**src/rtl/fib_cmd_sequencer.sv**
```systemverilog
// fib_cmd_sequencer: command-driven initiator for the Fibonacci generator handshake.
// Accepts one command at a time, drives a single generator job (LOAD then WAIT), and
// queues the outcome (data, order, status) in a small response FIFO.
// Optional feature: define FIB_TIMEOUT_EN to add a WAIT watchdog of TIMEOUT_CYCLES cycles
// that clears the generator and reports status 2'b11.
module fib_cmd_sequencer #(
   parameter int unsigned DATA_WIDTH  = 64,
   parameter int unsigned ORDER_WIDTH = 16,
   parameter int unsigned FIFO_DEPTH  = 4
`ifdef FIB_TIMEOUT_EN
   ,
   parameter int unsigned TIMEOUT_CYCLES = 1024
`endif
) (
   input  logic                   clk,
   input  logic                   reset_n,
   input  logic                   cmd_valid,
   output logic                   cmd_ready,
   input  logic [ORDER_WIDTH-1:0] cmd_order,
   input  logic [DATA_WIDTH-1:0]  cmd_start,
   input  logic                   sw_abort,
   output logic                   gen_load,
   output logic                   gen_clear,
   output logic [ORDER_WIDTH-1:0] gen_order,
   output logic [DATA_WIDTH-1:0]  gen_data_in,
   input  logic                   gen_done,
   input  logic                   gen_error,
   input  logic                   gen_overflow,
   input  logic [DATA_WIDTH-1:0]  gen_data_out,
   output logic                   rsp_valid,
   input  logic                   rsp_ready,
   output logic [DATA_WIDTH-1:0]  rsp_data,
   output logic [ORDER_WIDTH-1:0] rsp_order,
   output logic [1:0]             rsp_status,
   output logic                   busy
);

   localparam int unsigned PtrW = $clog2(FIFO_DEPTH);
   localparam int unsigned CntW = $clog2(FIFO_DEPTH + 1);

   localparam logic [1:0] StatusOk  = 2'b00;
   localparam logic [1:0] StatusErr = 2'b01;
   localparam logic [1:0] StatusOvf = 2'b10;
   localparam logic [1:0] StatusTmo = 2'b11;

   typedef enum logic [1:0] {StIdle, StLoad, StWait} state_e;

   state_e                 state_q, state_d;
   logic [ORDER_WIDTH-1:0] order_q;
   logic [DATA_WIDTH-1:0]  start_q;
   logic                   clear_q, clear_d;

   logic                   accept;
   logic                   push;
   logic                   pop;
   logic [DATA_WIDTH-1:0]  push_data;
   logic [1:0]             push_status;
   logic                   timeout_hit;
   logic [CntW-1:0]        occupied;

   logic [DATA_WIDTH-1:0]  mem_data_q   [FIFO_DEPTH];
   logic [ORDER_WIDTH-1:0] mem_order_q  [FIFO_DEPTH];
   logic [1:0]             mem_status_q [FIFO_DEPTH];
   logic [PtrW-1:0]        wr_ptr_q, rd_ptr_q;
   logic [CntW-1:0]        count_q;

   // The in-flight job holds a reserved FIFO slot, so its completion can always push.
   assign busy      = (state_q != StIdle);
   assign occupied  = count_q + CntW'(busy);
   assign cmd_ready = (state_q == StIdle) && (occupied < CntW'(FIFO_DEPTH));
   assign accept    = cmd_valid && cmd_ready;

   assign gen_load    = (state_q == StLoad);
   assign gen_clear   = clear_q;
   assign gen_order   = order_q;
   assign gen_data_in = start_q;

   assign rsp_valid  = (count_q != '0);
   assign rsp_data   = mem_data_q[rd_ptr_q];
   assign rsp_order  = mem_order_q[rd_ptr_q];
   assign rsp_status = mem_status_q[rd_ptr_q];
   assign pop        = rsp_valid && rsp_ready;

`ifdef FIB_TIMEOUT_EN
   localparam int unsigned TmoW = $clog2(TIMEOUT_CYCLES + 1);

   logic [TmoW-1:0] wait_cnt_q;

   // Count WAIT cycles of the current job; zero whenever not waiting.
   always_ff @(posedge clk or negedge reset_n) begin
      if (!reset_n) begin
         wait_cnt_q <= '0;
      end else if (state_q != StWait) begin
         wait_cnt_q <= '0;
      end else begin
         wait_cnt_q <= wait_cnt_q + TmoW'(1);
      end
   end

   // Fires during the last permitted WAIT cycle.
   assign timeout_hit = (state_q == StWait) && (wait_cnt_q == TmoW'(TIMEOUT_CYCLES - 1));
`else
   assign timeout_hit = 1'b0;
`endif

   // Next-state, clear request and FIFO push decode; completion outranks abort.
   always_comb begin
      state_d     = state_q;
      clear_d     = 1'b0;
      push        = 1'b0;
      push_data   = '0;
      push_status = StatusOk;
      unique case (state_q)
         StIdle: begin
            if (sw_abort) clear_d = 1'b1;
            if (accept)   state_d = StLoad;
         end
         StLoad: begin
            state_d = StWait;
         end
         StWait: begin
            if (gen_error || gen_overflow || gen_done) begin
               push    = 1'b1;
               state_d = StIdle;
               if (gen_error) begin
                  push_status = StatusErr;
               end else if (gen_overflow) begin
                  push_status = StatusOvf;
                  push_data   = gen_data_out;
               end else begin
                  push_data   = gen_data_out;
               end
            end else if (sw_abort) begin
               clear_d = 1'b1;
               state_d = StIdle;
            end else if (timeout_hit) begin
               clear_d     = 1'b1;
               push        = 1'b1;
               push_status = StatusTmo;
               state_d     = StIdle;
            end
         end
         default: begin
            state_d = StIdle;
         end
      endcase
   end

   // Control state and the job operands, held stable for the whole job.
   always_ff @(posedge clk or negedge reset_n) begin
      if (!reset_n) begin
         state_q <= StIdle;
         clear_q <= 1'b0;
         order_q <= '0;
         start_q <= '0;
      end else begin
         state_q <= state_d;
         clear_q <= clear_d;
         if (accept) begin
            order_q <= cmd_order;
            start_q <= cmd_start;
         end
      end
   end

   // Response FIFO storage, pointers (wrap naturally, depth is a power of two) and count.
   always_ff @(posedge clk or negedge reset_n) begin
      if (!reset_n) begin
         for (int unsigned i = 0; i < FIFO_DEPTH; i++) begin
            mem_data_q[i]   <= '0;
            mem_order_q[i]  <= '0;
            mem_status_q[i] <= '0;
         end
         wr_ptr_q <= '0;
         rd_ptr_q <= '0;
         count_q  <= '0;
      end else begin
         if (push) begin
            mem_data_q[wr_ptr_q]   <= push_data;
            mem_order_q[wr_ptr_q]  <= order_q;
            mem_status_q[wr_ptr_q] <= push_status;
            wr_ptr_q               <= wr_ptr_q + PtrW'(1);
         end
         if (pop) begin
            rd_ptr_q <= rd_ptr_q + PtrW'(1);
         end
         if (push && !pop) begin
            count_q <= count_q + CntW'(1);
         end else if (pop && !push) begin
            count_q <= count_q - CntW'(1);
         end
      end
   end

endmodule

```
**config.mk**
```make
export PLATFORM = ihp-sg13g2
export DESIGN_NAME = fib_cmd_sequencer
export DESIGN_NICKNAME = d
export VERILOG_FILES = /design/src/rtl/fib_cmd_sequencer.sv
export SDC_FILE = /design/constraint.sdc
export NUM_CORES = 1
export LEC_CHECK = 0
export BUFFER_PORTS_ARGS = -buffer_cell sg13g2_buf_2
export CAP_MARGIN = 20
export CORE_UTILIZATION = 45
export CTS_BUF_LIST = sg13g2_buf_8 sg13g2_buf_16
export DETAILED_ROUTE_END_ITERATION = 12
export GPL_ROUTABILITY_DRIVEN = 0
export GPL_TIMING_DRIVEN = 0
export PLACE_DENSITY = 0.78
export SLEW_MARGIN = 0
export SYNTH_ARGS = -nofsm -noshare
export SYNTH_HDL_FRONTEND = slang
export SYNTH_SLANG_ARGS = --single-unit
export TNS_END_PERCENT = 1
```
**constraint.sdc**
```tcl
create_clock -name clk -period 1.6 [get_ports clk]
set_input_delay 0.32 -clock clk [delete_from_list [all_inputs] [get_ports clk]]
set_output_delay 0.32 -clock clk [all_outputs]
set_load 0.005 [all_outputs]
```
==> flow_summary.ini <==
[logic_synthesis]
synth_area_leaders = dfrbpq_1 (61%), mux4_1 (9.3%), mux2_1 (7.8%), o21ai_1 (7.2%), nand2_1 (6.1%)
synth_cells = 1388
synth_nets = 1540
ys_warn_count = 1
synth-seq-area-share_pct = 60.9
synth_top_area_share_pct = 60.9
yosys_register_bits = 418
syn_area_mm2 = 0.0336
synth.distinct_cells = 31
synth_top_area_cell = dfrbpq_1
syn_area_per_cell_um2 = 24.2

[sta]
grt_setup_unrepaired = yes
fin_ws_ns = 0.00358
slew_violations = 0
drv_fanout = 0
setup-violations-final = 0
finalHoldViolCount = 0
skew_ns = 0.00681
worst_pin_slew_ns = 0.314
tns_ns = 0
slew_headroom_pct = 87.5
max_freq_mhz = 626
final_min_period_over_clock_period_pct = 99.8
finalCriticalPeriod_ns = 1.60

[placement]
dp_cells = 1877
dp_slack_ns = -0.634
io_buffers = 318
post-dp-hpwl_um = 58600

[power_and_ir_drop]
seq_power_share_pct = 51.9
power.leakage_nw = 2360
switching_power_mw = 7.54
ir_worst_vdd_uv = 16200
power.share.clock_pct = 23.3
p_int_mw = 29.2
swShare_pct = 20.5
combPwrFrac_pct = 24.7
p_per_area_mw_per_mm2 = 888

[floorplan]
ios = 319
dieHeight_um = 308
core_mm2 = 0.0733
initial_core_util_pct = 45.9
taps = 0
die_x_um = 308
die-area_mm2 = 0.0951
rows = 71

[worst_setup_path]
cp_max_fo = 8
crit_slowest_cell = mux4_1
path_common_cell = buf_16
cp-end-kind = primary output
crit_required_ns = 1.28
max_stage_delay_ns = 0.28
arrival_ns = 1.28
worst-path-buf-inv = 5
path_delay_family = buffers and inverters
cp_cell_sequence = buf_8 > buf_16 > buf_16 > buf_16 > mux4_1 > buf_2
startpoint_type = flop
crit_type = reg2out

[cells_and_area]
final_nets = 2098
multi_input_area_mm2 = 0.0112
register_area_mm2 = 0.0205
fin_cells = 1948
syn_to_final_growth_pct = 23.2
mostFrequentLayoutCells = dfrbpq_1 (416), buf_2 (347), nand2_1 (281)
layout_commonest_cell = dfrbpq_1
layout-drive-gt1-share_pct = 30.4
antenna_cells = 0
n_fill_cell = 3573

[status]
status = complete, no violations

[drt]
viasPerCell = 6.66
routed_wl_um = 76000
vias = 13000
wl_per_cell_um = 39.0
drt_iter0_markers = 654
drt_pass1_iterations = 4
ant_nets = 0
drcViolationCount = 0

[clock_tree]
cts_tree = built
cts-buffers-inserted = 62
clk_pin_slew_ns = 0.03
clock_sinks = 418
h-tree-depth = 3
clock_latency_ns = 0.35
clock-root-buffer = buf_8
cts_buffer_depth = 3

[global_route]
grt_pass1_vias = 14100
grt_first_pass_wirelength_um = 111000
antenna_found_initial = 0
globalRouteTotalUtil_pct = 10.2
grt_max_degree = 9
grt-ovfl-total = 0

[run]
maxCapViolations = 0

[hold_path]
hold_path_class = in2reg
-- routing by layer --
metal   vias up  routed length, µm  track usage [%]
Metal2     6301              39400             24.5
Metal4        0               1630           0.0979
Metal3      232              35000             16.8
Metal5        -                  0                0
Metal1     6443                  -                -
-- metrics by stage --
step / utilization [%] / total power, mW / hold WS [ns] / instance area, µm²
floorplan: - / 24.1 / 0.262 / 33600
global placement: 49.8 / 27.1 / 0.270 / 36500
detailed placement: 51.5 / 27.4 / 0.276 / 37800
CTS: 56.2 / 36.7 / 0.103 / 41200
global route: 56.5 / 38.0 / 0.105 / 41400
finish: 56.5 / 36.8 / 0.138 / 41400
-- cells in the mapped netlist --
library cell,instances
nor2_2,1
nand2_2,52
buf_4,36
xor2_1,2
mux2_1,144
buf_8,50
nand2b_2,1
or3_1,2
a21o_1,2
nor3_1,3
nand2_1,281
buf_1,11
dfrbpq_1,418
or2_1,1
nor2b_1,1
nor3_2,2
nand3_1,1
or4_1,2
inv_1,2
xnor2_1,3
buf_16,3
nand4_1,2
nand3b_1,1
nor2_1,4
and3_1,1
nand2b_1,3
nor2b_2,1
o21ai_1,266
a21oi_1,4
buf_2,6
mux4_1,82
-- repair_timing --
| action | CTS | global route |
|---|---|---|
| resized for setup | 101 | 27 |
| setup buffers | 3 | 3 |
| hold buffers | 0 | 0 |
| setup endpoints to repair | 309 | 286 |
| hold endpoints to repair | 0 | 0 |
| pin swaps | 0 | 0 |
-- logic make-up after synthesis --
family	Yosys count	synth area share (%)
XOR/XNOR	5	0.216
flip-flops	418	60.9
AO/OA/AOI/OAI	272	7.36
multiplexers	226	17.1
buffers and inverters	108	5.90
AND/OR/NAND/NOR	359	8.59
-- registers in the layout, indices dropped and copies added, names as in the netlist --
signal,flops
count_q,3
gen_clear,1
gen_data_in,64
gen_order,16
mem_data_q,256
mem_order_q,64
mem_status_q,8
rd_ptr_q,2
state_q,2
wr_ptr_q,2
-- tightest hold or removal path: stages --
cell and delay, ns:
buf_2 0.07, nand2b_1 0.04, a21oi_1 0.03
-- power groups by stage --
stage	combinational (mW)	clock [mW]	sequential (mW)
3_5_place_dp	8.28	0	19.2
3_3_place_gp	7.78	0	19.3
6_report	9.10	8.58	19.1
4_1_cts	8.99	8.60	19.1
5_1_grt	9.69	8.97	19.3
2_1_floorplan	5.28	0	18.9
-- layout make-up --
cell class | count | area share (%)
Buffer | 105 | 5.36
Clock buffer | 66 | 6.75
Inverter | 2 | 0.0263
Multi-Input combinational cell | 862 | 27.0
Sequential cell | 418 | 49.4
Timing Repair Buffer | 495 | 11.5
-- path summary, 6_finish.rpt --
kind,startpoint,depth (start not counted),endpoint,slack [ns]
max,rd_ptr_q[0],6,rsp_data[61],0.004
min,sw_abort,3,gen_clear,0.14
max reg2reg,state_q[0],9,mem_data_q[220],0.10
min reg2reg,mem_data_q[120],2,mem_data_q[120],0.28
max in group asynchronous,reset_n,6,mem_data_q[106],0.18
min in group asynchronous,reset_n,3,rd_ptr_q[0],0.58
No activity file was read; power rests on OpenSTA's default activity.
